`src/rtl/wb_queue.sv`:
```
// In-order writeback queue feeding the register-file write port, with youngest-entry rs forwarding.
// Latency 1+ cycles (wb_hold stalls drain); in_ready = !full. WB_COALESCE_EN merges same-rd pushes into the youngest entry.
module wb_queue #(
  parameter int w     = 9,
  parameter int DEPTH = 2
) (
  input  logic                       clk,
  input  logic                       rst_n,
  input  logic                       in_valid,
  output logic                       in_ready,
  input  logic [1:0]                 in_rd,
  input  logic [w-1:0]               in_data,
  input  logic                       wb_hold,
  output logic                       wr_en,
  output logic [1:0]                 wr_rd_addr,
  output logic [w-1:0]               wr_data,
  input  logic [3:0]                 rs_addr,
  output logic                       rs_fwd_hit,
  output logic [w-1:0]               rs_fwd_data,
  output logic [$clog2(DEPTH+1)-1:0] count,
  output logic                       empty,
  output logic                       full
);

  localparam int AW = (DEPTH > 1) ? $clog2(DEPTH) : 1;
  localparam int CW = $clog2(DEPTH+1);

  logic [DEPTH-1:0] ent_vld;
  logic [1:0]       ent_rd  [DEPTH];
  logic [w-1:0]     ent_dat [DEPTH];
  logic [AW-1:0]    rd_ptr;
  logic [AW-1:0]    wr_ptr;
  logic             push;
  logic             pop;
  logic             alloc;
  logic             coalesce;

  assign empty      = (count == '0);
  assign full       = (count == CW'(DEPTH));
  assign wr_en      = !empty && !wb_hold;
  assign wr_rd_addr = ent_rd[rd_ptr];
  assign wr_data    = ent_dat[rd_ptr];
  assign pop        = wr_en;
  assign push       = in_valid && in_ready;
  assign alloc      = push && !coalesce;

`ifdef WB_COALESCE_EN
  logic [AW-1:0] y_idx;
  logic          coal_match;

  assign y_idx      = wr_ptr - AW'(1);
  assign coal_match = !empty && (ent_rd[y_idx] == in_rd);
  assign in_ready   = !full || coal_match;
  // The youngest entry leaving this cycle cannot absorb the push; allocate instead.
  assign coalesce   = push && coal_match && !(pop && (count == CW'(1)));
`else
  assign in_ready   = !full;
  assign coalesce   = 1'b0;
`endif

  always_ff @(posedge clk or negedge rst_n) begin
    if (!rst_n) begin
      rd_ptr  <= '0;
      wr_ptr  <= '0;
      count   <= '0;
      ent_vld <= '0;
      for (int i = 0; i < DEPTH; i++) begin
        ent_rd[i]  <= '0;
        ent_dat[i] <= '0;
      end
    end else begin
      if (pop) begin
        ent_vld[rd_ptr] <= 1'b0;
        rd_ptr          <= rd_ptr + AW'(1);
      end
      if (alloc) begin
        ent_vld[wr_ptr] <= 1'b1;
        ent_rd[wr_ptr]  <= in_rd;
        ent_dat[wr_ptr] <= in_data;
        wr_ptr          <= wr_ptr + AW'(1);
      end
`ifdef WB_COALESCE_EN
      if (coalesce) begin
        ent_dat[y_idx] <= in_data;
      end
`endif
      case ({alloc, pop})
        2'b10:   count <= count + CW'(1);
        2'b01:   count <= count - CW'(1);
        default: count <= count;
      endcase
    end
  end

  // Scan oldest to youngest so the last match wins; popping entries still forward.
  always_comb begin
    logic [AW-1:0] f_idx;
    rs_fwd_hit  = 1'b0;
    rs_fwd_data = '0;
    f_idx       = '0;
    for (int i = 0; i < DEPTH; i++) begin
      f_idx = rd_ptr + AW'(i);
      if (ent_vld[f_idx] && ((4'd8 + {2'b00, ent_rd[f_idx]}) == rs_addr)) begin
        rs_fwd_hit  = 1'b1;
        rs_fwd_data = ent_dat[f_idx];
      end
    end
  end

endmodule

```
`config.mk`:
```
export PLATFORM = ihp-sg13g2
export DESIGN_NAME = wb_queue
export DESIGN_NICKNAME = d
export VERILOG_FILES = /design/src/rtl/wb_queue.sv
export SDC_FILE = /design/constraint.sdc
export NUM_CORES = 1
export LEC_CHECK = 0
export BUFFER_PORTS_ARGS = -buffer_cell sg13g2_buf_2
export CELL_PAD_IN_SITES_DETAIL_PLACEMENT = 1
export CELL_PAD_IN_SITES_GLOBAL_PLACEMENT = 1
export CORE_MARGIN = 20
export CORE_UTILIZATION = 40
export DETAILED_ROUTE_END_ITERATION = 6
export GPL_TIMING_DRIVEN = 1
export PLACE_DENSITY_LB_ADDON = 0.3
export SLEW_MARGIN = 15
export SYNTH_ARGS = -nofsm -noshare
export SYNTH_HDL_FRONTEND = slang
export SYNTH_SLANG_ARGS = --single-unit
```
`constraint.sdc`:
```
create_clock -name clk -period 1.6 [get_ports clk]
set_input_delay 0.08 -clock clk [delete_from_list [all_inputs] [get_ports clk]]
set_output_delay 0.08 -clock clk [all_outputs]
set_load 0.05 [all_outputs]
```
==> results of run 1 <==
synth_stat cells (2+ instances only):
library cell,number
sg13g2_nand2b_1,4
sg13g2_a21o_1,2
sg13g2_nor2_1,3
sg13g2_nor4_2,9
sg13g2_mux2_1,25
sg13g2_dfrbpq_1,28
sg13g2_nor4_1,9
sg13g2_buf_1,6
sg13g2_o21ai_1,12
sg13g2_mux2_2,2
sg13g2_nand2_1,12
sg13g2_mux4_1,9
sg13g2_xor2_1,5
sg13g2_a21oi_1,4
sg13g2_nor2b_1,2
sg13g2_buf_8,2
sg13g2_nand3_1,2
sg13g2_inv_1,22
per-layer routing:
metal,vias to the layer above,GRT usage (%)
Metal5,-,0
Metal4,0,0
Metal3,16,8.000
Metal2,670,15.65
Metal1,769,-
power by group:
group          internal, mW  switching, mW
sequential             1.41          0.201
combinational         0.941           1.30
clock                 0.116          0.144
through the flow:
stage | hold WS, ns | instance area [µm²] | power [mW] | setup TNS [ns]
3_5_place_dp | 0.2667 | 3680 | 3.566 | 0
6_report | 0.05689 | 4068 | 4.104 | 0
5_1_grt | 0.05651 | 4068 | 4.312 | -0.01730
2_1_floorplan | 0.1770 | 3253 | 3.124 | 0
3_3_place_gp | 0.2672 | 3680 | 3.489 | 0
4_1_cts | 0.05515 | 3845 | 3.918 | 0
what timing repair did:
item	in CTS	in global routing
endpoints found under the setup margin	10	9
setup buffers	6	5
resized for setup	9	22
pin swaps	0	3
how the worst max path moves through the flow:
stage | start | endpoint | slack [ns]
global placement | rd_ptr$_DFFE_PN0P_ | rs_fwd_data[5] | 0.16
finish | rd_ptr$_DFFE_PN0P_ | rs_fwd_data[7] | 0.06
floorplan | rd_ptr$_DFFE_PN0P_ | rs_fwd_hit | 0.07
detailed placement | rd_ptr$_DFFE_PN0P_ | rs_fwd_data[7] | 0.02
global route | rd_ptr$_DFFE_PN0P_ | rs_fwd_data[7] | -0.009
CTS | rd_ptr$_DFFE_PN0P_ | rs_fwd_data[3] | 0.002
final cells by class:
cell class / count / area [µm²]
Fill cell: 512 / 3736
Multi-Input combinational cell: 104 / 1700
Sequential cell: 28 / 1374
Timing Repair Buffer: 79 / 802.0
Inverter: 22 / 119.8
Clock buffer: 5 / 72.58
logic make-up after synthesis:
family	synth area share, %
flip-flops	42.16
AO/OA/AOI/OAI	5.243
buffers and inverters	8.589
XOR/XNOR	2.677
multiplexers	25.71
AND/OR/NAND/NOR	15.62
worst register-to-register path, stage by stage (launching register included):
cell	delay [ns]
sg13g2_dfrbpq_1	0.25
sg13g2_nand2b_1	0.14
sg13g2_nand3_1	0.37
sg13g2_buf_2	0.23
sg13g2_mux2_1	0.15
registers in the layout, summed over array words and instances (netlist names):
| name | flops |
|---|---|
| ent_rd | 4 |
| count | 2 |
| wr_ptr | 1 |
| ent_vld | 2 |
| ent_dat | 18 |
| rd_ptr | 1 |
==> metrics.sh, run 1 <==
TIMING.SETUP.CRITICAL_PATH_CLASS='register to output pin'
INITIAL_CORE_UTILIZATION_PCT=41.69
DIE_HEIGHT_UM=130.2
WORSTSKEWPAIRLATENCY_NS=0.20
DRC=0
DESIGN.DIE.AREA_UM2=16950
ROUTED_WL_UM=7175
DRV.MAX_CAP_VIOLATION_COUNT=0
METAL2_LENGTH_UM=4257
TAP_CELLS=0
PIN_COUNT=46
DATA_ARRIVAL_CRITICAL_PATH_NS=1.46
GRT_START_MAX_NET_PINS=9
CTS_HOLD_BUFFERS=0
GRT_FIRST_PASS_WIRELENGTH_UM=10810
POWERDENSITY_nW_PER_UM2=1009
WORSTPATHCELLLIST='buf_2 -> mux2_1 -> nand2b_1 -> buf_8 -> buf_4 -> nor4_2 -> mux4_1 -> buf_4'
GRT.TOTAL_USAGE_PCT=5.658
DIE-WIDTH_UM=130.2
RSZ0062_AT_GRT='yes'
MAXIMUM_FANOUT_ALONG_THE_WORST_PATH=8
PLACE.DETAILED.INSTANCES=222
SYNTHDOMINANTCELLAREASHARE_PCT=42.16
DETAILEDROUTE.FIRSTITERATIONVIOLATIONS=83
CELL_TYPES_WITH_THE_LARGEST_AREA_SHARE_AFTER_SYNTHESIS='sg13g2_dfrbpq_1, sg13g2_mux2_1, sg13g2_mux4_1'
WORST_PATH_MOST_REPEATED_CELL='sg13g2_buf_4'
REQUIRED_NS=1.52
HOLD_VIOL_FINAL=0
CRITPATHMAXSTAGEDELAY_NS=0.22
DETAILEDPLACEMENTHPWL_UM=5504
CRITPATHLAUNCHTYPE='register'
WORST_R2R_PATH_DEPTH=4
WORSTMARGINPINSLEW_NS=0.4070
MAX-VDD-IR-DROP_mV=6.812
FLOORPLAN.CORE_AREA_UM2=7804
MIN_PERIOD_OVER_PERIOD_PCT=96.55
VIA_COUNT_OF_THE_FIRST_GLOBAL_ROUTING_PASS=1581
FINALNONFILLERCELLS=238
WL_PER_CELL_UM=30.15
TRITONCTS='done'
CLKSINKCOUNT=28
DR_WL_METAL4_UM=37
DRIVE_ABOVE_1_SHARE_PCT=34.45
CTS-ROOT-TO-SINK-BUFFERS=2
SYNTH_AREA_PER_CELL_UM2=19.72
CLASS_OF_THE_WORST_HOLD_PATH='input port to asynchronous set/reset pin'
DETAILEDROUTE.FIRSTPASSITERATIONCOUNT=3
TIMING.MAX_SLEW.REL_SLACK_PCT=83.77
SYNTH.YOSYS.SEQ_AREA_SHARE_PCT=42.16
REGTOREGSETUPSLACK_NS=0.35
PATH_DELAY_FAMILY='buffers and inverters'
YOSYS_WARNINGS=1
WORST_PATH_MAX_DELAY_CELL='sg13g2_dfrbpq_2'
MAXSLEWVIOLCOUNT=0
POST_SYNTHESIS_INSTANCE_AREA_UM2=3253
SYN-INSTANCE-COUNT=165
P_LEAK_nW=236.7
NUMBER_OF_ANTENNA_VIOLATIONS_AT_THE_FIRST_CHECK_IN_GLOBAL_ROUTING=0
FINAL.SETUP.WORST_SLACK_NS=0.05523
YOSYSTOPAREACELL='sg13g2_dfrbpq_1'
YOSYS.CELL_TYPES.COUNT=25
UTIL_AFTER_LAYOUT_PCT=52.13
AREA_DELTA_SYNTH_FINAL_PCT=25.04
VIAS=1455
GRT_OVERFLOW_TOTAL=0
ROUTE.DETAILED.VIAS_PER_INST=6.113
CP_NUM_BUF_INV=4
POSTROUTEANTENNANETS=0
YS_DOMINANT_REG_CELL='sg13g2_dfrbpq_1'
FINAL_COMMON_CELL='sg13g2_buf_2'
IO_BUFFERS=45
METAL3_WIRELENGTH_UM=2880
MAX_FREQ_MHz=647.3
GPL.FINAL_WEIGHTED_CONGESTION=0.5284
REG2REG_END='ent_dat[3]$_DFFE_PN0P_'
POSTSYNTHREGISTERBITS=28
STD_CELL_ROWS=23
SETUP_VIOL_COUNT_FINAL=0
CTS.HTREE.LEVELS=2
TRITONCTS.NUM_BUFFERS=5
RUN_STATUS='finished clean'
CRITICAL_PATH.REG2REG.STARTPOINT='count[0]$_DFFE_PN0P_'
ANTENNADIODECOUNT=0
FIN_WORST_SKEW_NS=0.006515
MOST-COMMON-LAYOUT-CELLS='sg13g2_buf_2, sg13g2_dfrbpq_1, sg13g2_mux2_1'
NUMBER_OF_MAX_FANOUT_VIOLATIONS_IN_THE_FINAL_REPORT=0
DP_WORST_SETUP_SLACK_NS=0.01654
CLKSLEWWORSTSETUPHOLDPATHS_NS=0.05
SYN_NETS=184
CLOCK_ROOT_BUFFER='sg13g2_buf_4'
NNETSFINAL=259
TOPROUTINGLAYERUSED='Metal4'
CRITICAL_PATH_CELL_COUNT=8
FINAL_PERIOD_MINUS_WORST_SETUP_SLACK_NS=1.545
CRIT_PATH_END_KIND='output pin'
Note: power is estimated with default switching activity, not from simulation.
==> inputs of run 2 (changes only) <==
clock period = 2 ns   (was 1.6 ns; I/O delays follow)
==> run 2 against run 1 <==
Net effect: clock power down 20%; first-iteration DRC count up 22%; worst setup slack better by 0.074 ns; sequential share of layout area up 3.1 points; non-clock buffer count down 15; flip-flop and latch count unchanged; register-to-register slack better by 0.27 ns; via count down 5.2%; die area unchanged; wire length down 5.6%; final area down 8.6%; core utilization down 4.5 points; largest cell class unchanged; highest routed layer unchanged.
==> metrics.sh, run 2 (synthesis gave the netlist of run 1 again) <==
ROUTE.DETAILED.VIAS_PER_INST=6.184  # +1.2%
IO_BUFFERS=45  # unchanged
FINAL_COMMON_CELL='sg13g2_buf_2'
DRIVE_ABOVE_1_SHARE_PCT=29.15  # -5.3 points
MAX_FREQ_MHz=534.5
CRIT_PATH_END_KIND='output pin'
GPL.FINAL_WEIGHTED_CONGESTION=0.5356  # +1.4%
REQUIRED_NS=1.90  # +0.38 ns
MAXSLEWVIOLCOUNT=0  # unchanged
CLASS_OF_THE_WORST_HOLD_PATH='input port to register'
STD_CELL_ROWS=23  # unchanged
CTS-ROOT-TO-SINK-BUFFERS=2  # unchanged
FINAL_PERIOD_MINUS_WORST_SETUP_SLACK_NS=1.871
DETAILEDROUTE.FIRSTITERATIONVIOLATIONS=101  # +22%
REG.LARGEST.LIST='ent_dat: 18 flops, ent_rd: 4 flops'
FLOORPLAN.CORE_AREA_UM2=7804  # unchanged
FINAL.SETUP.WORST_SLACK_NS=0.1292  # +0.07395 ns
POWERDENSITY_nW_PER_UM2=812.5  # -19%
WORSTMARGINPINSLEW_NS=0.3748  # -0.03217 ns
GRT_OVERFLOW_TOTAL=0  # unchanged
MAXIMUM_FANOUT_ALONG_THE_WORST_PATH=8  # unchanged
DP_WORST_SETUP_SLACK_NS=0.3539  # +0.3374 ns
NUMBER_OF_FLIP_FLOPS_IN_THE_LARGEST_REGISTER=18  # unchanged
DETAILEDROUTE.FIRSTPASSITERATIONCOUNT=4  # +1
P_LEAK_nW=253.8  # +7.2%
DESIGN.DIE.AREA_UM2=16950  # unchanged
PATH_DELAY_FAMILY='buffers and inverters'
PLACE.DETAILED.INSTANCES=218  # -1.8%
DIE_HEIGHT_UM=130.2  # unchanged
WORSTSKEWPAIRLATENCY_NS=0.20  # about the same
CP_NUM_BUF_INV=4  # unchanged
REGMOSTFLOPS='ent_dat'
NUMBER_OF_ANTENNA_VIOLATIONS_AT_THE_FIRST_CHECK_IN_GLOBAL_ROUTING=0  # unchanged
WORST_PATH_MAX_DELAY_CELL='sg13g2_dfrbpq_1'
TRITONCTS='done'
MIN_PERIOD_OVER_PERIOD_PCT=93.54
CTS-RESIZED-GATES=0  # -9
RUN_STATUS='finished clean'
DIE-WIDTH_UM=130.2  # unchanged
PIN_COUNT=46  # unchanged
DRV.MAX_CAP_VIOLATION_COUNT=0  # unchanged
TAP_CELLS=0  # unchanged
TRITONCTS.NUM_BUFFERS=5  # unchanged
DETAILEDPLACEMENTHPWL_UM=5489  # -0.28%
CLKSLEWWORSTSETUPHOLDPATHS_NS=0.05  # about the same
VIAS=1379  # -5.2%
MOST-COMMON-LAYOUT-CELLS='sg13g2_buf_2, sg13g2_dfrbpq_1, sg13g2_mux2_1'
GRT_START_MAX_NET_PINS=9  # unchanged
HOLD_VIOL_FINAL=0  # unchanged
NNETSFINAL=244  # -5.8%
MAX-VDD-IR-DROP_mV=5.433  # -20%
AREA_DELTA_SYNTH_FINAL_PCT=14.33
RSZ0062_AT_GRT='no'
CTS.HTREE.LEVELS=2  # unchanged
TIMING.MAX_SLEW.REL_SLACK_PCT=85.05  # +1.3 points
ANTENNADIODECOUNT=0  # unchanged
NUMBER_OF_MAX_FANOUT_VIOLATIONS_IN_THE_FINAL_REPORT=0  # unchanged
SETUP_VIOL_COUNT_FINAL=0  # unchanged
SETUP-TNS-FINAL_NS=0  # unchanged
CRITPATHLAUNCHTYPE='register'
CLKSINKCOUNT=28  # unchanged
CRITPATHMAXSTAGEDELAY_NS=0.26  # +0.04 ns
ROUTED_WL_UM=6771  # -5.6%
WL_PER_CELL_UM=30.36  # +0.72%
VIA_COUNT_OF_THE_FIRST_GLOBAL_ROUTING_PASS=1513  # -4.3%
FINALNONFILLERCELLS=223  # -6.3%
INITIAL_CORE_UTILIZATION_PCT=41.69  # unchanged
TIMING.SETUP.CRITICAL_PATH_CLASS='register to output pin'
DRC=0  # unchanged
WORSTPATHCELLLIST='buf_1 -> mux2_2 -> xor2_1 -> buf_2 -> buf_1 -> nor4_2 -> mux4_1 -> buf_2'
CLOCK_ROOT_BUFFER='sg13g2_buf_4'
CTS_HOLD_BUFFERS=0  # unchanged
FIN_WORST_SKEW_NS=0.001213  # -0.005302 ns
POSTROUTEANTENNANETS=0  # unchanged
GRT.TOTAL_USAGE_PCT=5.486  # -0.17 points
CTS_SETUP_BUFFERS=0  # -6
DATA_ARRIVAL_CRITICAL_PATH_NS=1.77  # +0.31 ns
GRT_FIRST_PASS_WIRELENGTH_UM=10370  # -4.1%
==> run 2: cell types whose count changed in the layout (fill, tap and decap cells not counted), sizes merged <==
cell	change
buf	-15
==> run 2: final cells by class <==
cell class | count | area [µm²]
clock buffer | 5 | 72.58
fill | 541 | 4084
inverter | 22 | 119.8
multi-input combinational | 104 | 1602
sequential | 28 | 1372
timing repair buffer | 64 | 553.4
==> run 2: where the power goes <==
group          internal (mW)  switching [mW]
combinational          0.597           0.939
sequential              1.12           0.156
clock                 0.0925           0.115
total                   1.81            1.21
==> run 2: routing by layer <==
metal,track usage [%],wire length [µm]
Metal2,15.02,3953
Metal4,0,37
Metal5,0,0
Metal3,7.877,2779
==> run 2: worst paths after layout <==
path / from / end / slack (ns) / cells after the start
worst min-delay path: in_data[2] / ent_dat[2]$_DFFE_PN0P_ / 0.1 / 2
max in group asynchronous: rst_n / ent_dat[6]$_DFFE_PN0P_ / 1.31 / 3
worst max-delay path: rd_ptr$_DFFE_PN0P_ / rs_fwd_data[7] / 0.13 / 8
worst min register to register: wr_ptr$_DFFE_PN0P_ / wr_ptr$_DFFE_PN0P_ / 0.31 / 1
worst max register to register: count[0]$_DFFE_PN0P_ / ent_dat[12]$_DFFE_PN0P_ / 0.62 / 5
min in group asynchronous: rst_n / ent_rd[1]$_DFFE_PN0P_ / 0.13 / 1
==> run 2: through the flow <==
stage          power [mW]  instance area (µm²)  util, %  hold WS, ns
6_report            3.022                 3720    47.66      0.09658
3_3_place_gp        2.785                 3647    46.73       0.2845
2_1_floorplan       2.499                 3253        -       0.1970
5_1_grt             3.194                 3720    47.66      0.08335
4_1_cts             3.052                 3720    47.66      0.09061
3_5_place_dp        2.843                 3647    46.73       0.2931
==> run 2: worst register-to-register path: stages (launching register included) <==
cell             delay (ns)
sg13g2_dfrbpq_1        0.25
sg13g2_nand2b_1        0.14
sg13g2_nand2_1         0.10
sg13g2_nor2_1          0.24
sg13g2_buf_1           0.31
sg13g2_mux2_1          0.22
